==> config.mk <==
export PLATFORM = ihp-sg13g2
export DESIGN_NAME = rx_data_sampler
export DESIGN_NICKNAME = d
export VERILOG_FILES = /design/src/rtl/rx_data_sampler.sv
export SDC_FILE = /design/constraint.sdc
export NUM_CORES = 1
export LEC_CHECK = 0
export BUFFER_PORTS_ARGS = -buffer_cell sg13g2_buf_2
export CAP_MARGIN = 20
export CORE_MARGIN = 22
export CORE_UTILIZATION = 33
export DETAILED_ROUTE_END_ITERATION = 8
export SETUP_SLACK_MARGIN = 0.3
export SYNTH_ARGS = -nofsm -noshare
export SYNTH_HDL_FRONTEND = slang
export SYNTH_SLANG_ARGS = --single-unit
==> constraint.sdc <==
create_clock -name clk_based_on_prescale -period 1.3 [get_ports clk_based_on_prescale]
set_clock_uncertainty 0.15 [all_clocks]
set_input_delay 0.065 -clock clk_based_on_prescale [delete_from_list [all_inputs] [get_ports clk_based_on_prescale]]
set_output_delay 0.065 -clock clk_based_on_prescale [all_outputs]
set_load 0.02 [all_outputs]
==> src/rtl/rx_data_sampler.sv <==
// UART receiver oversampling front stage: counts oversample edges and bit periods, and
// produces one 2-of-3 majority-voted bit per bit period as a single-cycle valid pulse.
module rx_data_sampler #(
    parameter int unsigned PRESCALE_W = 6,
    parameter int unsigned BIT_CNT_W  = 4
) (
    input  logic                  clk_based_on_prescale,
    input  logic                  asy_reset,
    input  logic                  sampler_enable,
    input  logic                  rx_in,
    input  logic [PRESCALE_W-1:0] prescale,
    output logic                  sampled_data,
    output logic                  sampled_data_valid,
    output logic [PRESCALE_W-1:0] edge_count,
    output logic [BIT_CNT_W-1:0]  bit_count,
    output logic                  prescale_err
);

    logic                  legal;
    logic [PRESCALE_W-1:0] p_eff;
    logic [PRESCALE_W-1:0] last_edge;
    logic [PRESCALE_W-1:0] mid;
    logic [PRESCALE_W-1:0] mid_m1;
    logic [PRESCALE_W-1:0] mid_p1;
    logic                  majority;

    logic [PRESCALE_W-1:0] edge_q, edge_d;
    logic [BIT_CNT_W-1:0]  bit_q, bit_d;
    logic                  s0_q, s0_d;
    logic                  s1_q, s1_d;
    logic                  data_q, data_d;
    logic                  valid_q, valid_d;
    logic                  err_q, err_d;

    // Illegal ratios fall back to 8 so the counters always have a sane wrap point.
    always_comb begin
        legal = (prescale == PRESCALE_W'(8)) || (prescale == PRESCALE_W'(16)) ||
                (prescale == PRESCALE_W'(32));
        p_eff     = legal ? prescale : PRESCALE_W'(8);
        last_edge = p_eff - PRESCALE_W'(1);
        mid       = p_eff >> 1;
        mid_m1    = mid - PRESCALE_W'(1);
        mid_p1    = mid + PRESCALE_W'(1);
        majority  = (s0_q & s1_q) | (s0_q & rx_in) | (s1_q & rx_in);
    end

    always_comb begin
        edge_d  = edge_q;
        bit_d   = bit_q;
        s0_d    = s0_q;
        s1_d    = s1_q;
        data_d  = data_q;
        valid_d = 1'b0;
        err_d   = ~legal;
        if (!sampler_enable) begin
            edge_d = '0;
            bit_d  = '0;
            s0_d   = 1'b0;
            s1_d   = 1'b0;
        end else begin
            if (edge_q == last_edge) begin
                edge_d = '0;
                if (bit_q != {BIT_CNT_W{1'b1}}) begin
                    bit_d = bit_q + BIT_CNT_W'(1);
                end
            end else begin
                edge_d = edge_q + PRESCALE_W'(1);
            end
            if (edge_q == mid_m1) begin
                s0_d = rx_in;
            end
            if (edge_q == mid) begin
                s1_d = rx_in;
            end
            if (edge_q == mid_p1) begin
                data_d  = majority;
                valid_d = 1'b1;
            end
        end
    end

    always_ff @(posedge clk_based_on_prescale) begin
        if (!asy_reset) begin
            edge_q  <= '0;
            bit_q   <= '0;
            s0_q    <= 1'b0;
            s1_q    <= 1'b0;
            data_q  <= 1'b0;
            valid_q <= 1'b0;
            err_q   <= 1'b0;
        end else begin
            edge_q  <= edge_d;
            bit_q   <= bit_d;
            s0_q    <= s0_d;
            s1_q    <= s1_d;
            data_q  <= data_d;
            valid_q <= valid_d;
            err_q   <= err_d;
        end
    end

    assign sampled_data       = data_q;
    assign sampled_data_valid = valid_q;
    assign edge_count         = edge_q;
    assign bit_count          = bit_q;
    assign prescale_err       = err_q;

endmodule

# --- Yosys cells after proc, flatten, opt, wreduce, memory -nomap -nowiden ---
# Index checks and enable logic that the tools add are counted.
op_classes:
  muxes: 2
  bitwise_logic: 8
  div: 0
  eq_ne: 8
  magnitude_cmp: 0
  n_addsub: 5
  multipliers: 0
  n_shift: 0
  n_reduce_logical: 6
op_table:
  columns: ["operator", "n"]
  rows:
  - ["6-bit == test", 3]
  - ["5-bit by 1-bit adder with 6-bit output, second input constant", 1]
  - ["6-bit by 1-bit adder with 6-bit output, second input constant", 1]
  - ["6-bit by 4-bit == test with 1-bit output, second input constant", 1]
  - ["6-bit by 5-bit == test with 1-bit output", 1]
  - ["6-bit by 5-bit == test with 1-bit output, second input constant", 1]
  - ["6-bit == test, second input constant", 1]
  - ["6-bit 2-to-1 mux", 1]
  - ["2-bit AND reduction", 3]
  - ["5-bit by 1-bit subtractor with 6-bit output, second input constant", 1]
  - ["6-bit by 1-bit subtractor with 6-bit output, second input constant", 1]
  - ["4-bit by 1-bit adder with 4-bit output, second input constant", 1]
  - ["4-bit != test, second input constant", 1]
  - ["1-bit bitwise AND", 3]
  - ["1-bit inverter", 3]
  - ["3-bit OR reduction", 1]
  - ["1-bit logical OR", 2]
  - ["1-bit OR", 2]
  - ["1-bit 2-to-1 mux", 1]
word_totals:
  ff_bits: 15
  elab_cells: 36
  n_memories: 0
  ram_bits: 0
  output_inout_bits: 13
  input_bits: 10
  rom_bits: 0
  latchBits: 0

# --- Longest topological paths before layout ---
# Gate-level depths: netlist (run 1).
depth:
  word_depth: 7
  ltp_mapped: 6

# --- Least setup slack after synthesis (run 1) ---
# OpenSTA, ideal clock, no wires.
synth_path:
  path_type: "reg-to-reg"
  from: "register edge_q[2] (netlist: edge_count[2])"
  to: "register edge_q[3] (netlist: edge_count[3])"
  n_path_buf: 1
  path_slack_ps: 125
  stages_incl_launch_ff: 6
  t_arrival_ps: 901
  cell_sequence: "dfrbpq_1 -> and3_1 -> buf_1 -> nor2b_1 -> and2_2 -> nor3_2"
synth_between:
  elab_chain_cells: 2
  word_cells_on_any_way: 3
synth_lines:
  columns: ["element", "line_no", "rtl"]
  rows:
  - ["from (decl)", "27", "logic [PRESCALE_W-1:0] edge_q, edge_d;"]
  - ["from (signal assigned)", "92", "edge_q <= edge_d;"]
  - ["parallel branches: the longest is 2 deep, another holds 6-bit by 1-bit adder with 6-bit output", null, null]
# Several ways; the timed one is not identified.
# A chain may end at the register's enable or synchronous reset.

# --- Worst setup path after layout (run 1) ---
layout_path:
  from: "register edge_q[4] (netlist: edge_count[4])"
  to: "register edge_q[5] (netlist: edge_count[5])"
# Same word-level chain as after synthesis.

==> results.json, run 1 <==
{
  "grt_pass1_vias": 881,
  "drv_cap": 0,
  "cts_made_buffers": 5,
  "dpl_worst_slack_ns": 0.116,
  "fin_nets": 175,
  "tns_ns": 0,
  "crit_required_ns": 1.20,
  "dp.cells": 144,
  "syn_area_per_cell_um2": 16.2,
  "power_switching_uw": 152,
  "worstPathCellList": "buf_1 > mux2_1 > a21o_2 > and2_2 > nor3_2",
  "ant_nets": 0,
  "static-leakage-power_nw": 188,
  "startpoint": "edge_count[4]",
  "crit_slowest_cell": "dfrbpq_2",
  "first_pass_iters": 4,
  "r2r-end": "edge_count[5]",
  "yosys.area_share.simple_pct": 33.6,
  "totalWireLength_um": 3690,
  "yosys_warnings": 1,
  "final-seq-area_um2": 744,
  "synthXorXnorAreaFrac_pct": 4.15,
  "insertion_delay_ns": 0.18,
  "antenna_found_initial": 0,
  "dp_hpwl_um": 2810,
  "cts_tree": "built",
  "cts-htree-levels": 2,
  "endpoint_kind": "flop",
  "root_buffer": "buf_4",
  "ff2ff_setup_slack_ns": 0.17,
  "multiInputGateArea_um2": 969,
  "ys_types": 32,
  "die_w_um": 117,
  "cpPeakStageDelay_ns": 0.21,
  "clkPwrFrac_pct": 28.3,
  "final_max_slew_viol_count": 0,
  "synth_comb_area_leader": "simple AND/OR/NAND/NOR gates",
  "vias": 946,
  "cp-endpoint": "edge_count[5]",
  "netlist_instances": 108,
  "fillers": 347,
  "final_area_um2": 2280,
  "max_slew_margin_pct": 88.9,
  "worstPathArrival_ns": 1.03,
  "n_tap_cell": 0,
  "power.density_nw_per_um2": 424,
  "start_util_pct": 33.6,
  "fp.dieArea_um2": 13600,
  "synth_compound_area_share_pct": 10.2,
  "final_layout_size_suffix_gt1_share_pct": 34.3,
  "worstRegToRegCells": 5,
  "cts.sinks": 15,
  "synth-seq-cells": 15,
  "grt_first_pass_wirelength_um": 5640,
  "rows": 19,
  "area_growth_pct": 30.4,
  "track_usage_pct": 3.86,
  "drc": 0,
  "num_io_pins": 23,
  "setup_ws_ns": 0.167,
  "final_cells": 166,
  "drtIter0Drc": 64,
  "p_int_uw": 815,
  "min_period_ns": 1.13,
  "grt_overflow": 0,
  "finalSetupViolations": 0,
  "synth_area_um2": 1750,
  "grt_setup_unrepaired": "true",
  "coreArea_um2": 5210,
  "outcome": "finished, final reports clean",
  "drv_fanout": 0,
  "cpLargestDelayFamily": "flip-flops",
  "worstMarginPinSlew_ns": 0.278,
  "wire_per_inst_um": 22.3,
  "synth.area.mux_share_pct": 5.30,
  "port-buffer-count": 22,
  "power.share.switching_pct": 15.7,
  "path_max_fanout": 5,
  "post_dp_cell_area_um2": 2030,
  "seq_power_share_pct": 65.3,
  "hold_viol": 0,
  "reg2reg_from": "edge_count[4]",
  "grt_max_degree": 9,
  "critPathKind": "reg -> reg",
  "antenna_cells": 0,
  "fmax_ghz": 0.883,
  "comb_power_share_pct": 6.4,
  "routabilityCongestion": 0.497,
  "crit_buf_inv": 1,
  "fin_util_pct": 43.8,
  "start_kind": "flop",
  "min_period_over_period_pct": 87.1,
  "hold_path_class": "in -> reg",
  "ir_worst_vdd_mv": 2.07,
  "ys_seq_area_share_pct": 42.1,
  "clock_path_buffers": 2,
  "viasPerCell": 5.70,
  "die_h_um": 117,
  "crit_cells": 5,
  "path_clk_slew_ns": 0.04
}
[synthesized netlist by cell type (all sizes together)]
cell / instances / area share (%)
and2: 7 / 3.7
o21ai: 8 / 4.2
and3: 4 / 2.9
xor2: 4 / 3.3
buf: 4 / 3.6
nand4: 4 / 2.5
nand3: 2 / 1.0
nand2b: 2 / 1.0
a22oi: 2 / 1.2
a21o: 1 / 0.83
xnor2: 1 / 0.83
nor2: 13 / 5.4
nor3: 6 / 4.4
nand2: 7 / 3.3
inv: 2 / 0.62
mux2: 5 / 5.3
dfrbpq: 15 / 42
or3: 1 / 0.83
or2: 1 / 0.52
tiehi: 1 / 0.42
nor4: 4 / 4.4
nor2b: 7 / 3.6
a21oi: 7 / 3.9
[worst min path at each step]
stage,startpoint,end,cells after the start,slack (ns)
after detailed placement,asy_reset,prescale_err,3,0.14
after floorplan,asy_reset,prescale_err,2,0.02
after global routing,rx_in,s0_q,3,0.01
after CTS,prescale[3],sampled_data_valid,4,-0.005
final,prescale[3],prescale_err,4,0.006
after global placement,asy_reset,prescale_err,3,0.12
[through the flow]
stage	hold WS [ns]	total power, mW
global route	0.0149	1.01
CTS	-0.00535	0.974
detailed placement	0.139	0.693
global placement	0.123	0.691
floorplan	0.0235	0.669
finish	0.00579	0.967
[state kept, by name (all words and copies together) (netlist names)]
register            flops
edge_count              6
s1_q                    1
sampled_data_valid      1
prescale_err            1
bit_count               4
sampled_data            1
s0_q                    1
[layout by cell type, fill, tap and decap left out]
cell	n
and3_2	2
or3_2	1
nor2_1	13
buf_4	5
dlygate4sd3_1	2
mux2_2	1
dfrbpq_2	5
xor2_1	4
nand3_1	2
and2_1	6
or2_1	1
nor2b_1	4
xnor2_1	1
nand2_1	5
and3_1	2
and2_2	1
nor3_2	3
o21ai_1	8
a21o_2	1
tiehi	15
nor3_1	3
mux2_1	4
nand4_1	4
nand2b_1	2
nand2_2	2
a22oi_1	2
buf_1	15
inv_1	3
nor2b_2	3
nor4_2	4
dfrbpq_1	10
a21oi_1	3
a21oi_2	4
buf_2	25
[cells by family after synthesis]
logic type	Yosys count
other	1
buffers and inverters	6
AOI/OAI and AO/OA	18
muxes	5
xor gates and xnor gates	5
DFF	15
and+or+nand+nor	58
[what timing repair did]
item                       4_1_cts  5_1_grt
pin swaps                        5        5
gates resized for setup          3        7
hold buffers                     1        1
setup buffers                    7        5
hold endpoints to repair         2        1
setup endpoints to repair       11       11
[power groups by stage]
stage	combinational [mW]	clock, mW	sequential, mW
global placement	0.0517	0	0.639
finish	0.0614	0.274	0.632
detailed placement	0.0538	0	0.639
floorplan	0.0278	0	0.641
CTS	0.0580	0.284	0.631
global route	0.0682	0.308	0.631
[metal layers]
layer / share of wire, % / wire (µm) / global-route usage [%] / vias to the layer above
Metal5: 0 / 0 / 0 / -
Metal4: 8.1 / 301 / 0.278 / 0
Metal3: 37 / 1370 / 5.29 / 52
Metal2: 55 / 2020 / 10.6 / 406
Metal1: - / - / - / 488
[worst register-to-register path: stages (launching register included)]
cell	delay, ns
dfrbpq_2	0.21
buf_1	0.09
mux2_1	0.18
a21o_2	0.18
and2_2	0.12
nor3_2	0.07
[cell type report]
type / count / share of cell area, %
tie: 15 / 4.78
sequential: 15 / 32.6
multi-input combinational: 86 / 42.5
clock inverter: 1 / 0.239
inverter: 2 / 0.478
timing repair buffer: 40 / 15.5
clock buffer: 7 / 3.82
Note: power is estimated with default switching activity, not from simulation.
==> run 2: changes to the inputs <==
--- a/config.mk
+++ b/config.mk
@@ -5,6 +5,7 @@
 export SDC_FILE = /design/constraint.sdc
 export NUM_CORES = 1
 export LEC_CHECK = 0
+export ABC_AREA = 1
 export BUFFER_PORTS_ARGS = -buffer_cell sg13g2_buf_2
 export CAP_MARGIN = 20
 export CORE_MARGIN = 22
==> results.json, run 2 <==
{
  "post_dp_cell_area_um2": 1860,
  "critPathKind": "reg -> reg",
  "power.density_nw_per_um2": 384,
  "vias": 951,
  "use_metal4_pct": 0,
  "die_h_um": 112,
  "grt_setup_unrepaired": "true",
  "ys_types": 17,
  "fin_nets": 194,
  "largest_register_ffs": 6,
  "worstMarginPinSlew_ns": 0.218,
  "netlist_instances": 109,
  "fp.dieArea_um2": 12600,
  "synth_area_um2": 1540,
  "insertion_delay_ns": 0.19,
  "synth_area_leader_cell": "dfrbpq_1",
  "busiest_layer": "Metal2",
  "ir_worst_vdd_mv": 3.02,
  "drv_cap": 0,
  "yosysMostFrequentCell": "inv_1",
  "rows": 17,
  "antenna_found_initial": 0,
  "grt_overflow": 0,
  "path_clk_slew_ns": 0.06,
  "fillers": 248,
  "worstPathArrival_ns": 1.07,
  "hold_path_class": "in -> reg",
  "n_tap_cell": 0,
  "die_w_um": 112,
  "layout_commonest_cell": "buf_2",
  "multiInputGateArea_um2": 824,
  "cts.sinks": 15,
  "viasPerCell": 5.14,
  "final-seq-area_um2": 744,
  "ys_top_cells_by_area": "dfrbpq_1 (48%), nor2_1 (8.0%), xnor2_1 (6.6%), inv_1 (6.4%), nor3_1 (5.9%)",
  "power.share.switching_pct": 17.3,
  "dr_wl_metal4_um": 265,
  "final_area_um2": 2400,
  "crit_required_ns": 1.23,
  "cts_tree": "built",
  "grt_max_degree": 7,
  "port-buffer-count": 22,
  "num_io_pins": 23,
  "syn_area_per_cell_um2": 14.1,
  "drc": 0,
  "seq_power_share_pct": 68.3,
  "root_buffer": "buf_2",
  "yosys_warnings": 1,
  "grt_use_metal2_pct": 11.9,
  "endpoint_kind": "flop",
  "power_switching_uw": 159,
  "coreArea_um2": 4380,
  "clock_path_buffers": 2,
  "grt_first_pass_wirelength_um": 5460,
  "area_growth_pct": 55.7,
  "cts_made_buffers": 5,
  "dr_wl_metal3_um": 1330,
  "dp_hpwl_um": 2380,
  "track_usage_pct": 4.09,
  "min_period_ns": 1.15,
  "ys.flop_type": "dfrbpq_1",
  "metal2_length_um": 2100,
  "grt_util_metal3_pct": 5.36,
  "ys_seq_area_share_pct": 47.8,
  "wire_per_inst_um": 20.0,
  "whs_ns": 0.0368,
  "outcome": "finished, final reports clean",
  "antenna_cells": 0,
  "cts-htree-levels": 2,
  "max_slew_margin_pct": 91.3,
  "finalSetupViolations": 0,
  "final_max_slew_viol_count": 0,
  "start_util_pct": 35.1,
  "totalWireLength_um": 3700,
  "ant_nets": 0,
  "final_layout_size_suffix_gt1_share_pct": 37.3,
  "hold_viol": 0,
  "synth_common_cells": "inv_1 (18), nor2_1 (17), dfrbpq_1 (15), nand2_1 (12), nor3_1 (10)",
  "routabilityCongestion": 0.489,
  "final_cell_mix": "buf_2 (29), buf_1 (26), inv_1 (15), tiehi (15)",
  "first_pass_iters": 4,
  "ff2ff_setup_slack_ns": 0.15,
  "clkPwrFrac_pct": 23.5,
  "synth-seq-cells": 15,
  "drv_fanout": 0,
  "drtIter0Drc": 105,
  "comb_power_share_pct": 8.2,
  "fmax_ghz": 0.873,
  "start_kind": "flop",
  "grt_pass1_vias": 895,
  "synth.top_cell.area_share_pct": 47.8,
  "p_int_uw": 761,
  "min_period_over_period_pct": 88.1,
  "path_max_fanout": 6,
  "static-leakage-power_nw": 138
}
==> run 2: changes by cell type after synthesis, moves of 4 or more <==
cell / before / now
nor2_1: 13 / 17
nand3_1: 2 / 8
xor2_1: 4 / 0
inv_1: 2 / 18
o21ai_1: 8 / 0
mux2_1: 4 / 0
nand2_1: 5 / 12
xnor2_1: 1 / 7
nor3_1: 3 / 10
and2_1: 6 / 0
==> run 2: cells by family (layout without fill, tap and decap cells) <==
logic type | count (synthesis) | after routing | share of synthesized area (%)
AOI/OAI and AO/OA | 8 | 8 | 4.95
xor gates and xnor gates | 7 | 7 | 6.60
DFF | 15 | 15 | 47.8
other | 1 | 15 | 0.472
buffers and inverters | 18 | 80 | 6.37
and+or+nand+nor | 60 | 60 | 33.8
==> run 2: through the flow <==
stage                     power [mW]  setup WS [ns]  utilization (%)  TNS, ns  instances
after floorplan                0.664          0.169                -        0        123
after global placement         0.683         0.0568             42.4        0        146
after detailed placement       0.684        -0.0191             42.4  -0.0622        146
after CTS                      0.916          0.231             50.7        0        176
after global routing           0.956         0.0944             54.7        0        185
final                          0.920          0.154             54.7        0        185
==> run 2: power by group through the flow <==
stage          Combinational [mW]  Sequential (mW)  Clock, mW
4_1_cts                    0.0637            0.628      0.224
5_1_grt                    0.0832            0.627      0.246
2_1_floorplan              0.0227            0.641          0
6_report                   0.0751            0.629      0.216
3_5_place_dp               0.0446            0.639          0
3_3_place_gp               0.0436            0.639          0
==> run 2: critical path, stage by stage (launching register included) <==
cell	delay (ns)
dfrbpq_2	0.20
nand2_2	0.07
nor2_2	0.07
inv_2	0.04
nor3_2	0.16
buf_1	0.11
nand3_1	0.09
nand2_1	0.07
a21oi_2	0.05
==> run 2: cell type report <==
type,count,area share (%)
Multi-Input combinational cell,75,34.4
Sequential cell,15,31.1
Timing Repair Buffer,54,22.9
Tie cell,15,4.55
Inverter,18,4.39
Clock buffer,7,2.50
Clock inverter,1,0.227
==> run 2: routing by layer <==
metal / share of wire (%) / vias up
Metal3: 36 / 58
Metal1: - / 496
Metal4: 7.2 / 0
Metal5: 0 / -
Metal2: 57 / 397
==> run 2: repair_timing <==
action                                  4_1_cts  5_1_grt
pin swaps                                    10       16
resized for setup                            18       18
hold buffers                                  4        0
endpoints found under the setup margin       13       14
endpoints found under the hold margin         7        0
setup buffers                                18        9
==> run 2: path summary, 6_finish.rpt <==
check | to | start | cells past startpoint
max | bit_count[2] | edge_count[1] | 8
min | prescale_err | prescale[4] | 5
max reg2reg | bit_count[2] | edge_count[1] | 8
min reg2reg | s1_q | s1_q | 2
==> run 3: changes to the inputs <==
--- a/config.mk
+++ b/config.mk
@@ -11,6 +11,7 @@
 export CORE_MARGIN = 22
 export CORE_UTILIZATION = 33
 export DETAILED_ROUTE_END_ITERATION = 8
+export PLACE_DENSITY = 0.63
 export SETUP_SLACK_MARGIN = 0.3
 export SYNTH_ARGS = -nofsm -noshare
 export SYNTH_HDL_FRONTEND = slang
==> results.json, run 3 (synthesis results as in run 2) <==
{
  "root_buffer": "buf_2",
  "coreArea_um2": 4380,
  "start_kind": "input pin",
  "final_max_slew_viol_count": 0,
  "ff2ff_setup_slack_ns": 0.16,
  "grt_setup_unrepaired": "true",
  "worstMarginPinSlew_ns": 0.236,
  "cts_made_buffers": 5,
  "cts_tree": "built",
  "crit_required_ns": 1.22,
  "dp_hpwl_um": 2450,
  "rows": 17,
  "final_layout_size_suffix_gt1_share_pct": 35.2,
  "min_to": "s0_q",
  "setup_ws_ns": 0.146,
  "viasPerCell": 5.23,
  "final_cell_mix": "buf_1 (34), buf_2 (27), tiehi (15)",
  "num_io_pins": 23,
  "final_cells": 193,
  "n_tap_cell": 0,
  "outcome": "finished, final reports clean",
  "finalSetupViolations": 0,
  "grt_max_degree": 7,
  "cts-htree-levels": 2,
  "routabilityCongestion": 0.483,
  "layout_commonest_cell": "buf_1",
  "drc": 0,
  "drv_fanout": 0,
  "worstHoldStart": "rx_in",
  "first_pass_iters": 4,
  "antenna_found_initial": 0,
  "fp.dieArea_um2": 12600,
  "worstPathArrival_ns": 1.08,
  "clock_path_buffers": 2,
  "dp.cells": 146,
  "vias": 1009,
  "tns_ns": 0,
  "hold-path-cell-count": 3,
  "final_area_um2": 2450,
  "wire_per_inst_um": 20.9,
  "worstPathCellList": "buf_16 > nor3_2 > nand3_1 > buf_4 > nand2_2 > buf_1 > buf_1 > xnor2_1 > nor2_2 > nand3_1 > nand2_1 > nor2_2",
  "min_period_ns": 1.15,
  "fin_util_pct": 56.0,
  "start_util_pct": 35.1,
  "metal2_length_um": 2200,
  "dpl_worst_slack_ns": -0.0375,
  "hold_path_class": "in -> reg",
  "grt_pass1_vias": 955,
  "min_period_over_period_pct": 88.8,
  "dr_wl_metal3_um": 1390,
  "ant_nets": 0,
  "post_dp_cell_area_um2": 1860,
  "static-leakage-power_nw": 135,
  "totalWireLength_um": 4030,
  "hold_viol": 0,
  "die_w_um": 112,
  "cpPeakStageDelay_ns": 0.14,
  "area_growth_pct": 59.3,
  "drv_cap": 0,
  "fmax_ghz": 0.866,
  "max_slew_margin_pct": 90.6,
  "fin_nets": 202,
  "track_usage_pct": 4.47,
  "insertion_delay_ns": 0.20,
  "die_h_um": 112,
  "ir_worst_vdd_mv": 4.59,
  "power.density_nw_per_um2": 378,
  "cts.sinks": 15,
  "grt_first_pass_wirelength_um": 6040,
  "path_max_fanout": 3,
  "antenna_cells": 0,
  "largest_register_ffs": 6,
  "path_clk_slew_ns": 0.04,
  "worstRegToRegCells": 8,
  "grt_overflow": 0,
  "dr_wl_metal4_um": 429,
  "crit_slowest_cell": "nor3_2",
  "endpoint_kind": "flop",
  "reg2reg_from": "edge_count[1]",
  "r2r-end": "bit_count[1]",
  "critPathKind": "in -> reg",
  "drtIter0Drc": 111,
  "port-buffer-count": 22
}
[run 3: power by group]
| group | internal, mW | switching, mW | total [mW] |
|---|---|---|---|
| Sequential | 0.627 | 0.00150 | 0.628 |
| Clock | 0.0956 | 0.120 | 0.216 |
| Combinational | 0.0421 | 0.0399 | 0.0819 |
[run 3: how the worst max path moves through the flow]
stage / from / to
2_1_floorplan: prescale[2] / bit_count[1]
3_3_place_gp: prescale[2] / bit_count[1]
3_5_place_dp: prescale[2] / edge_count[3]
4_1_cts: prescale[0] / bit_count[1]
5_1_grt: prescale[1] / bit_count[1]
6_report: prescale[1] / s1_q
[run 3: cell type report]
cell class | count | area (µm²)
clock buffers | 7 | 59.9
tie cells | 15 | 109
multi-input cells | 75 | 807
fillers | 247 | 1930
inverters | 18 | 107
clock inverters | 1 | 5.44
flip-flops and latches | 15 | 744
repair buffers | 62 | 619
[run 3: timing repair]
item / in CTS / in global routing
endpoints found under the hold margin: 5 / 0
resized for setup: 19 / 16
setup buffers: 23 / 11
gates cloned: 0 / 0
hold buffers: 5 / 0
pin swaps: 16 / 14
endpoints found under the setup margin: 13 / 13
[run 3: through the flow]
stage	hold WS, ns	power (mW)
floorplan	0.000864	0.664
global placement	0.0876	0.683
detailed placement	0.0975	0.684
CTS	0.0110	0.914
global route	0.00993	0.956
finish	0.00273	0.926
[run 3: worst max-delay path: cells and delay by family]
kind	cells	cell delay, ns
and+or+nand+nor	7	0.58
buffers and inverters	4	0.33
xor gates and xnor gates	1	0.11
[run 3: metal layers]
layer | GRT usage, % | vias to the layer above | part of all wire (%)
Metal2 | 12.1 | 432 | 55
Metal3 | 5.94 | 61 | 35
Metal5 | 0 | - | 0
Metal4 | 0.734 | 0 | 11
Metal1 | - | 516 | -
